**config.mk**
```make
export PLATFORM = ihp-sg13g2
export DESIGN_NAME = fir_controller_param
export DESIGN_NICKNAME = d
export VERILOG_FILES = /design/src/rtl/fir_controller_param.sv
export SDC_FILE = /design/constraint.sdc
export NUM_CORES = 1
export LEC_CHECK = 0
export ABC_AREA = 1
export BUFFER_PORTS_ARGS = -buffer_cell sg13g2_buf_2
export CAP_MARGIN = 10
export CORE_AREA = 20 20 83 86
export CTS_CLUSTER_DIAMETER = 80
export DETAILED_ROUTE_END_ITERATION = 10
export DIE_AREA = 0 0 103 106
export HOLD_SLACK_MARGIN = 0.1
export PLACE_DENSITY = 0.5
export SYNTH_ARGS = -nofsm -noshare
export SYNTH_HDL_FRONTEND = slang
export SYNTH_SLANG_ARGS = --single-unit
export TNS_END_PERCENT = 30
```
**constraint.sdc**
```tcl
create_clock -name clk -period 0.93 [get_ports clk]
set_input_delay 0.0465 -clock clk [delete_from_list [all_inputs] [get_ports clk]]
set_output_delay 0.0465 -clock clk [all_outputs]
set_load 0.03 [all_outputs]
```
**src/rtl/fir_controller_param.sv**
```systemverilog
// Sequencer for an external register-file/ALU datapath running an N-tap
// signed FIR: coefficient load, sample shift and MAC with a per-tap sign mask.
module fir_controller_param #(
  parameter int                  NUM_TAPS  = 4,
  parameter int                  ADDR_W    = 4,
  parameter logic [NUM_TAPS-1:0] SIGN_MASK = 4'b1010
) (
  input  logic              clk,
  input  logic              n_rst,
  input  logic              dr,
  input  logic              lc,
  input  logic              overflow,
  output logic              cnt_up,
  output logic              clear,
  output logic              modwait,
  output logic [2:0]        op,
  output logic [ADDR_W-1:0] src1,
  output logic [ADDR_W-1:0] src2,
  output logic [ADDR_W-1:0] dest,
  output logic              err
);

  localparam int KW = (NUM_TAPS > 2) ? $clog2(NUM_TAPS) : 1;
  localparam int MW = 1 << KW;

  localparam logic [MW-1:0]     MASK   = MW'(SIGN_MASK);
  localparam logic [KW-1:0]     K_LAST = KW'(NUM_TAPS - 1);
  localparam logic [KW-1:0]     J_LAST = KW'(1);
  localparam logic [ADDR_W-1:0] R0     = '0;
  localparam logic [ADDR_W-1:0] F_BASE = ADDR_W'(NUM_TAPS + 1);
  localparam logic [ADDR_W-1:0] TMP    = ADDR_W'(2 * NUM_TAPS + 1);

  localparam logic [2:0] OP_NOP   = 3'd0;
  localparam logic [2:0] OP_COPY  = 3'd1;
  localparam logic [2:0] OP_LOAD1 = 3'd2;
  localparam logic [2:0] OP_LOAD2 = 3'd3;
  localparam logic [2:0] OP_ADD   = 3'd4;
  localparam logic [2:0] OP_SUB   = 3'd5;
  localparam logic [2:0] OP_MUL   = 3'd6;

  typedef enum logic [3:0] {
    S_IDLE,
    S_EIDLE,
    S_LOAD_C,
    S_WAIT_C,
    S_CHECK_DR,
    S_CLR_ACC,
    S_SHIFT,
    S_LOAD_S,
    S_MUL,
    S_ACC
  } state_e;

  state_e          state_q, state_d;
  logic [KW-1:0]   k_q, k_d;
  logic [KW-1:0]   j_q, j_d;
  logic            ovf_exit;

  always_ff @(posedge clk or negedge n_rst) begin
    if (!n_rst) begin
      state_q <= S_IDLE;
      k_q     <= '0;
      j_q     <= '0;
    end else begin
      state_q <= state_d;
      k_q     <= k_d;
      j_q     <= j_d;
    end
  end

  // Overflow only matters while the accumulator is being built.
  assign ovf_exit = overflow &&
    (state_q == S_CLR_ACC || state_q == S_MUL || state_q == S_ACC);

  always_comb begin
    state_d = state_q;
    k_d     = k_q;
    j_d     = j_q;
    unique case (state_q)
      S_IDLE, S_EIDLE: begin
        if (dr) begin
          state_d = S_CHECK_DR;
        end else if (lc) begin
          state_d = S_LOAD_C;
          k_d     = '0;
        end
      end
      S_LOAD_C: begin
        if (k_q == K_LAST) begin
          state_d = S_IDLE;
        end else begin
          state_d = S_WAIT_C;
          k_d     = k_q + 1'b1;
        end
      end
      S_WAIT_C: begin
        if (lc) state_d = S_LOAD_C;
      end
      S_CHECK_DR: begin
        state_d = dr ? S_CLR_ACC : S_EIDLE;
      end
      S_CLR_ACC: begin
        state_d = S_SHIFT;
        j_d     = K_LAST;
      end
      S_SHIFT: begin
        if (j_q == J_LAST) state_d = S_LOAD_S;
        else               j_d     = j_q - 1'b1;
      end
      S_LOAD_S: begin
        state_d = S_MUL;
        k_d     = '0;
      end
      S_MUL: begin
        state_d = S_ACC;
      end
      S_ACC: begin
        if (k_q == K_LAST) begin
          state_d = S_IDLE;
        end else begin
          state_d = S_MUL;
          k_d     = k_q + 1'b1;
        end
      end
      default: state_d = S_IDLE;
    endcase
    if (ovf_exit) state_d = S_EIDLE;
  end

  always_comb begin
    cnt_up  = 1'b0;
    clear   = 1'b0;
    modwait = 1'b1;
    op      = OP_NOP;
    src1    = '0;
    src2    = '0;
    dest    = '0;
    err     = 1'b0;
    unique case (state_q)
      S_IDLE: begin
        modwait = 1'b0;
      end
      S_EIDLE: begin
        modwait = 1'b0;
        err     = 1'b1;
      end
      S_LOAD_C: begin
        op    = OP_LOAD2;
        dest  = F_BASE + ADDR_W'(k_q);
        clear = (k_q == '0);
      end
      S_CLR_ACC: begin
        op   = OP_SUB;
        dest = R0;
        src1 = R0;
        src2 = R0;
      end
      S_SHIFT: begin
        op   = OP_COPY;
        dest = ADDR_W'(j_q) + 1'b1;
        src1 = ADDR_W'(j_q);
      end
      S_LOAD_S: begin
        op     = OP_LOAD1;
        dest   = ADDR_W'(1);
        cnt_up = 1'b1;
      end
      S_MUL: begin
        op   = OP_MUL;
        dest = TMP;
        src1 = ADDR_W'(k_q) + 1'b1;
        src2 = F_BASE + ADDR_W'(k_q);
      end
      S_ACC: begin
        op   = MASK[k_q] ? OP_SUB : OP_ADD;
        dest = R0;
        src1 = R0;
        src2 = TMP;
      end
      default: ;
    endcase
  end

endmodule

```
==> results of run 1 <==
where the power goes:
part           internal [W]  switching, W
registers          0.000704      0.000115
logic              0.000936       0.00112
clock network     0.0000640     0.0000824
total               0.00170       0.00131
cell families (layout without fill, tap and decap cells):
kind of cell,after synthesis,after routing,share of synthesized area [%]
AOI/OAI and AO/OA,17,17,12.6
other,1,1,0.578
buffers and inverters,19,87,10.4
DFF,8,8,31.2
xor gates and xnor gates,1,1,1.16
and+or+nand+nor,62,62,44.1
area by class of cell:
cell class,instances,share of cell area [%]
tie cells,1,0.355
repair buffers,66,34.0
inverters,18,6.66
flip-flops and latches,8,19.5
clock buffers,3,1.33
multi-input cells,80,38.1
cell usage in the layout (no fill, tap or decap):
cell type  instances
buf_2             23
nor3_2             1
and2_2             1
tielo              1
a21oi_2            1
nor3_1             2
nand2_2           16
nor2_1            11
dfrbpq_1           4
or2_1              1
dfrbpq_2           4
buf_1             35
a21oi_1            9
inv_2              6
inv_4              5
nor2_2            15
xnor2_1            1
nand2_1            8
o21ai_1            6
nand3b_1           1
inv_1              7
nor2b_1            1
nand3_1            1
buf_8             11
nand2b_1           3
nor2b_2            1
a21o_1             1
routing by layer:
layer / vias up / routed length, um
Metal3: 31 / 1340
Metal5: - / 11
Metal1: 475 / -
Metal4: 2 / 177
Metal2: 384 / 2080
per-stage QoR:
stage,std cells,worst slack [ns],hold WS (ns)
detailed placement,134,0.00396,0.300
CTS,167,-0.0923,0.128
floorplan,108,0.0331,0.144
global placement,134,0.00413,0.306
finish,176,-0.0876,0.134
global route,176,-0.187,0.127
state kept, by name, summed over array words and instances, names as in the netlist:
register	cells
k_q	2
j_q	2
state_q	4
final timing paths:
path	startpoint	to	cells past startpoint
max reg2reg	state_q[3]	k_q[1]	8
min in group asynchronous	n_rst	j_q[1]	1
max in group asynchronous	n_rst	state_q[1]	1
max	state_q[0]	src2[0]	7
min	overflow	state_q[1]	3
min reg2reg	j_q[1]	j_q[1]	2
synthesized netlist by cell type:
cell type and n:
a21o_1 1, a21oi_1 10, and2_2 1, buf_1 1, dfrbpq_1 8, inv_1 12
inv_2 2, inv_4 4, nand2_1 15, nand2_2 9, nand2b_1 3, nand3_1 1
nand3b_1 1, nor2_1 16, nor2_2 10, nor2b_1 2, nor3_1 2, nor3_2 1
o21ai_1 6, or2_1 1, tielo 1, xnor2_1 1
worst register-to-register path, stage by stage, from the launching register on:
cell	delay, ns
dfrbpq_2	0.20
buf_2	0.08
nor2_2	0.09
buf_1	0.10
nand2_2	0.08
nor2_2	0.08
nor3_2	0.07
nor3_1	0.12
nor2b_2	0.05
what timing repair did:
item,4_1_cts,5_1_grt
gates resized for setup,29,21
setup endpoints to repair,15,23
setup buffers,30,10
pin swaps,9,12
==> impl_metrics.yaml, run 1 <==
layout:
  utilization_pct: 54.1
  regArea_um2: 399
  fin_area_um2: 2040
  nets: 183
  antennaDiodeCount: 0
  multi_input_area_um2: 778
  syn2layout_area_growth_pct: 62.7
  fill_cells: 235
  drive_gt1_share_pct: 47.7
synthesis:
  syn_nets: 113
  yosysSeqAreaShare_pct: 31.2
  synth.distinct_cells: 22
  ys_seq_elements: 8
  netlist_area_um2: 1260
  avgSynthCellArea_um2: 11.6
  syn_inst: 108
  synth_warnings: 1
  synth.top_cells.by_area: "dfrbpq_1, nor2_1, nand2_1, nor2_2, nand2_2"
  yosys.area.top_type: "dfrbpq_1"
  synth_top_area_share_pct: 31.2
routing:
  drc_errors: 0
  post_drt_wl_per_cell_um: 20.5
  via_count: 892
  wirelength_um: 3610
  vias_per_cell: 5.07
  dr.pass1.iters: 4
  ant_nets: 0
  drtIter0Drc: 60
place:
  io_buffers: 22
  gp_congestion: 0.499
  dpl.hpwl_um: 2440
  place_area_um2: 1480
setup_path:
  reg2reg_slack_ns: -0.06
  arrival_ns: 0.97
  crit_slowest_cell: "dfrbpq_2"
  critPathCaptureType: "primary output"
  crit_top_cell: "buf_2"
  setup.worst_path.class: "register to primary output"
  critical_path.cell_chain: "inv_4, buf_8, nor2_2, nand2_2, buf_2, o21ai_1, buf_2"
  start_kind: "register"
  critPathMaxStageDelay_ns: 0.22
  path_buf_inv: 4
  critPathTopFamily: "buffers and inverters"
  critPathRequiredTime_ns: 0.88
  worst-path-max-fanout: 4
cts:
  htree_levels: 1
  clkSlewWorstSetupHoldPaths_ns: 0.05
  cts.path.max_buffers: 2
  clock_latency_ns: 0.16
  cts.sinks: 8
  hold_buffers: 0
  cts_root_buf: "buf_2"
  numCtsBuffers: 3
  cts_tree: "done"
sta:
  relSlewSlack_pct: 91.9
  rsz0062_at_grt: "true"
  clock_skew_ns: 0.00165
  slew_violations: 0
  setup_tns_ns: -0.868
  fmax_ghz: 0.983
  fin_ws_ns: -0.0876
  tightest_slew_ns: 0.203
  hold_viol: 0
  fanout_violations: 0
  setup_viol: 18
  layout_min_cycle_time_ns: 1.02
  fin_crit_sh_pct: 109
run_status:
  violations: "setup timing"
  outcome: "finished, violations left"
grt:
  antenna_found_initial: 0
  grt_pass1_wl_um: 5310
  grt_use_metal3_pct: 6.58
  grtUsagemetal4_pct: 0
  grt_pass1_vias: 835
  grt_use_total_pct: 4.58
  grt_overflow: 0
  grt_max_degree: 9
  busiest_layer: "Metal2"
  use_metal2_pct: 12.6
floorplan:
  core.rowCount: 16
  taps: 0
  placeableCoreArea_um2: 3770
  die_h_um: 106
  dieWidth_um: 103
  start_util_pct: 33.3
  top_level_ports: 24
  dieArea_um2: 10900
pwr:
  p_leak_nw: 122
  power_density_nw_per_um2: 1480
  power.total_w: 0.00302
  ir_drop_mv: 15.4
flow_run:
  cap_viol_max_count: 0
worst_hold_path:
  min_path_type: "input pin to register"
Power figures use the tool's default switching activity.
==> run 2: changes to the inputs <==
==> constraint.sdc (replaced) <==
create_clock -name clk -period 1 [get_ports clk]
set_input_delay 0.05 -clock clk [delete_from_list [all_inputs] [get_ports clk]]
set_output_delay 0.05 -clock clk [all_outputs]
set_load 0.03 [all_outputs]
==> impl_metrics.yaml, run 2 (synthesis gave the netlist of run 1 again) <==
cts:
  cts.path.max_buffers: 2
  htree_levels: 1
  clkSlewWorstSetupHoldPaths_ns: 0.06
  clock_latency_ns: 0.16
  cts_tree: "done"
  numCtsBuffers: 3
  cts_root_buf: "buf_2"
  cts.sinks: 8
grt:
  grt_use_total_pct: 4.41
  grt_pass1_vias: 799
  antenna_found_initial: 0
  grt_max_degree: 9
  grt_pass1_wl_um: 5180
  grt_overflow: 0
routing:
  dr.pass1.iters: 4
  wirelength_um: 3360
  via_count: 857
  vias_per_cell: 5.29
  post_drt_wl_per_cell_um: 20.7
  ant_nets: 0
  drtIter0Drc: 43
  drc_errors: 0
sta:
  fanout_violations: 0
  hold_ws_ns: 0.125
  slew_violations: 0
  tightest_slew_ns: 0.181
  layout_min_cycle_time_ns: 1.02
  clock_skew_ns: 0.00757
  rsz0062_at_grt: "true"
  hold_viol: 0
  fin_crit_sh_pct: 102
  relSlewSlack_pct: 92.8
  fin_ws_ns: -0.0213
  setup_viol: 6
  fmax_ghz: 0.979
setup_path:
  critPathRequiredTime_ns: 0.95
  setup.worst_path.class: "register to primary output"
  critPathMaxStageDelay_ns: 0.23
  critical_path.cell_chain: "nand2_2, nor2_2, inv_2, nor2_2, nand2_1, o21ai_1, nand2b_1, buf_8"
  crit_slowest_cell: "dfrbpq_2"
  arrival_ns: 0.97
  worst-path-max-fanout: 4
  start_kind: "register"
  crit_top_cell: "nor2_2"
  reg2reg_depth: 10
  critPathCaptureType: "primary output"
pwr:
  combPwrFrac_pct: 64.6
  internal_power_w: 0.00138
  power_density_nw_per_um2: 1390
  swShare_pct: 45.2
  p_sw_w: 0.00114
  power.share.clock_pct: 5.3
  p_leak_nw: 131
  p_seq_share_pct: 30.0
  power.total_w: 0.00251
  ir_drop_mv: 11.6
layout:
  top_register: "state_q"
  syn2layout_area_growth_pct: 44.4
  utilization_pct: 48.0
  antennaDiodeCount: 0
  layout_common_cells: "buf_1, buf_2, nand2_2, nor2_2, nor2_1"
  nets: 169
  largest_reg_flops: 4
  drive_gt1_share_pct: 42.6
  layout.cells.most_common: "buf_1"
  top_regs: "state_q x4, j_q x2, k_q x2"
place:
  dpl.hpwl_um: 2440
  gp_congestion: 0.511
  io_buffers: 22
run_status:
  outcome: "finished, violations left"
  violations: "setup timing"
floorplan:
  core.rowCount: 16
  start_util_pct: 33.3
  top_level_ports: 24
  dieWidth_um: 103
  dieArea_um2: 10900
  placeableCoreArea_um2: 3770
  taps: 0
  die_h_um: 106
worst_hold_path:
  hold-path-cell-count: 3
  min_path_type: "input pin to register"
flow_run:
  cap_viol_max_count: 0
## run 2: cell count changes in the layout (fill, tap and decap cells not counted)
cell | before | now
nor2b_2 | 1 | 0
nand2_1 | 8 | 11
inv_1 | 7 | 8
buf_1 | 35 | 28
buf_8 | 11 | 5
a21oi_1 | 9 | 10
inv_2 | 6 | 5
nand2_2 | 16 | 13
a21oi_2 | 1 | 0
nor2_2 | 15 | 13
nor2_1 | 11 | 13
nor2b_1 | 1 | 2
buf_2 | 23 | 22
## run 2: worst paths after layout
kind	slack (ns)	from	end
setup / recovery	-0.02	state_q[1]	dest[1]
min in group asynchronous	0.16	n_rst	state_q[0]
max in group asynchronous	0.81	n_rst	state_q[3]
hold reg to reg	0.35	j_q[1]	j_q[1]
hold / removal	0.13	overflow	state_q[1]
setup reg to reg	0.02	state_q[1]	j_q[1]
## run 2: area by class of cell
| type | instances | area, um2 |
|---|---|---|
| Fill cell | 260 | 1960 |
| Clock buffer | 3 | 27.2 |
| Tie cell | 1 | 7.26 |
| Timing Repair Buffer | 52 | 494 |
| Inverter | 18 | 134 |
| Sequential cell | 8 | 399 |
| Multi-Input combinational cell | 80 | 751 |
## run 2: power by group through the flow
| stage | registers [W] | clock network, W | logic [W] |
|---|---|---|---|
| after detailed placement | 0.000769 | 0 | 0.00128 |
| after floorplan | 0.000748 | 0 | 0.000918 |
| after global placement | 0.000769 | 0 | 0.00128 |
| final | 0.000755 | 0.000134 | 0.00162 |
| after CTS | 0.000754 | 0.000138 | 0.00149 |
| after global routing | 0.000767 | 0.000152 | 0.00179 |
## run 2: what timing repair did
| action | 4_1_cts | 5_1_grt |
|---|---|---|
| setup endpoints to repair | 13 | 17 |
| resized for setup | 13 | 13 |
| hold buffers | 0 | 0 |
| pin swaps | 5 | 7 |
| setup buffers | 14 | 14 |
## run 2: per-layer routing
metal / share of wire, % / routed length, um / vias to the layer above / GRT usage (%)
Metal5: 0 / 0 / - / 0
Metal4: 3.6 / 120 / 0 / 0.368
Metal3: 40 / 1340 / 29 / 5.83
Metal2: 56 / 1890 / 385 / 12.6
Metal1: - / - / 443 / -
## run 2: stage by stage
| stage | setup WS [ns] | TNS (ns) | area, um2 | cells |
|---|---|---|---|---|
| after CTS | -0.0362 | -0.181 | 1660 | 148 |
| after global placement | 0.0658 | 0 | 1460 | 131 |
| after floorplan | 0.103 | 0 | 1260 | 108 |
| after global routing | -0.0989 | -1.10 | 1810 | 162 |
| after detailed placement | 0.0585 | 0 | 1460 | 131 |
| final | -0.0213 | -0.0497 | 1810 | 162 |
## run 2: critical path, delay by kind of cell, from the launching register on
kind	cells	cell delay, ns
AOI/OAI and AO/OA	1	0.06
DFF	1	0.23
buffers and inverters	2	0.15
and+or+nand+nor	5	0.40
==> run 3: changes to the inputs <==
--- a/config.mk
+++ b/config.mk
@@ -14,6 +14,7 @@
 export DIE_AREA = 0 0 103 106
 export HOLD_SLACK_MARGIN = 0.1
 export PLACE_DENSITY = 0.5
+export RECOVER_POWER = 25
 export SYNTH_ARGS = -nofsm -noshare
 export SYNTH_HDL_FRONTEND = slang
 export SYNTH_SLANG_ARGS = --single-unit
==> impl_metrics.yaml, run 3 (synthesis gave the netlist of run 1 again) <==
setup_path:
  crit_cells: 8
  reg2reg_to: "j_q[1]"
  critPathMaxStageDelay_ns: 0.23
  reg2reg_slack_ns: 0.02
  critPathTopFamily: "simple AND/OR/NAND/NOR gates"
  critPathRequiredTime_ns: 0.95
  crit_slowest_cell: "dfrbpq_2"
  path_buf_inv: 2
  reg2reg_depth: 10
  startpoint: "state_q[1]"
  reg2reg_from: "state_q[1]"
  worst-path-max-fanout: 4
  start_kind: "register"
  critical_path.cell_chain: "nand2_2, nor2_2, inv_2, nor2_2, nand2_1, o21ai_1, nand2b_1, buf_8"
  arrival_ns: 0.97
  crit_top_cell: "nor2_2"
  critPathCaptureType: "primary output"
  setup.worst_path.class: "register to primary output"
  setup.worst_path.end: "dest[1]"
place:
  dpl.hpwl_um: 2440
  gp_congestion: 0.511
  place_area_um2: 1460
  io_buffers: 22
  dpl.cell_count: 131
cts:
  hold_buffers: 0
  cts.path.max_buffers: 2
  clkSlewWorstSetupHoldPaths_ns: 0.06
  cts_tree: "done"
  cts_root_buf: "buf_2"
  clock_latency_ns: 0.16
  cts.sinks: 8
  htree_levels: 1
  numCtsBuffers: 3
sta:
  relSlewSlack_pct: 89.7
  fanout_violations: 0
  clock_skew_ns: 0.00757
  fin_crit_sh_pct: 102
  hold_viol: 0
  setup_viol: 6
  slew_violations: 0
  fin_ws_ns: -0.0213
  fmax_ghz: 0.979
  layout_min_cycle_time_ns: 1.02
  rsz0062_at_grt: "true"
  setup_tns_ns: -0.0500
  tightest_slew_ns: 0.258
grt:
  grt_use_total_pct: 4.41
  grt_pass1_wl_um: 5180
  grt_pass1_vias: 799
  antenna_found_initial: 0
  grt_overflow: 0
  grt_max_degree: 9
floorplan:
  dieArea_um2: 10900
  dieWidth_um: 103
  start_util_pct: 33.3
  taps: 0
  die_h_um: 106
  top_level_ports: 24
  core.rowCount: 16
  placeableCoreArea_um2: 3770
routing:
  drc_errors: 0
  wirelength_um: 3350
  dr.pass1.iters: 4
  drtIter0Drc: 42
  post_drt_wl_per_cell_um: 20.7
  ant_nets: 0
  via_count: 859
  vias_per_cell: 5.30
layout:
  top_regs: "state_q x4, j_q x2, k_q x2"
  layout.cells.most_common: "buf_1"
  fin_cells: 162
  largest_reg_flops: 4
  syn2layout_area_growth_pct: 44.2
  layout_common_cells: "buf_1, buf_2, nand2_2, nor2_2, nor2_1"
  fin_area_um2: 1810
  antennaDiodeCount: 0
  drive_gt1_share_pct: 42.0
  nets: 169
  top_register: "state_q"
pwr:
  p_leak_nw: 131
  power_density_nw_per_um2: 1390
  ir_drop_mv: 11.6
worst_hold_path:
  min_path_type: "input pin to register"
  hold-path-cell-count: 3
flow_run:
  cap_viol_max_count: 0
run_status:
  violations: "setup timing"
  outcome: "finished, violations left"
[run 3: layer usage]
layer	track usage, %	up-vias	routed length, um
Metal5	0	-	0
Metal4	0.368	0	120
Metal3	5.83	29	1340
Metal2	12.6	387	1890
Metal1	-	443	-
[run 3: worst min-delay path by stage]
stage            endpoint     start
6_report       state_q[1]  overflow
5_1_grt        state_q[1]  overflow
4_1_cts        state_q[1]  overflow
3_5_place_dp   state_q[1]  overflow
3_3_place_gp   state_q[1]  overflow
2_1_floorplan      j_q[0]     n_rst
[run 3: power by group]
group	internal [W]	switching (W)
Sequential	0.000654	0.000101
Clock	0.0000595	0.0000744
Combinational	0.000663	0.000961
Total	0.00138	0.00114
[run 3: timing repair]
action,4_1_cts,5_1_grt
pin swaps,5,7
endpoints found under the setup margin,13,17
setup buffers,14,14
resized for setup,13,13
[run 3: final cells by class]
cell class / instances / area, um2
fillers: 259 / 1960
multi-input cells: 80 / 751
repair buffers: 52 / 492
flip-flops and latches: 8 / 399
inverters: 18 / 134
clock buffers: 3 / 27.2
tie cells: 1 / 7.26
[run 3: per-stage QoR]
stage | util, % | hold slack, ns | total power [W] | setup WS (ns)
global placement | 38.8 | 0.299 | 0.00205 | 0.0658
CTS | 43.9 | 0.127 | 0.00238 | -0.0362
floorplan | - | 0.147 | 0.00167 | 0.103
detailed placement | 38.8 | 0.300 | 0.00205 | 0.0585
finish | 48.0 | 0.125 | 0.00251 | -0.0213
global route | 48.0 | 0.129 | 0.00270 | -0.0989
[run 3: worst register-to-register path: stages, from the launching register on]
cell and delay (ns):
dfrbpq_2 0.23, nand2_2 0.08, nor2_2 0.08, inv_2 0.06, nor2_2 0.06, nand2_1 0.06, o21ai_1 0.06, buf_1 0.09
buf_1 0.06, buf_1 0.06, a21oi_1 0.03
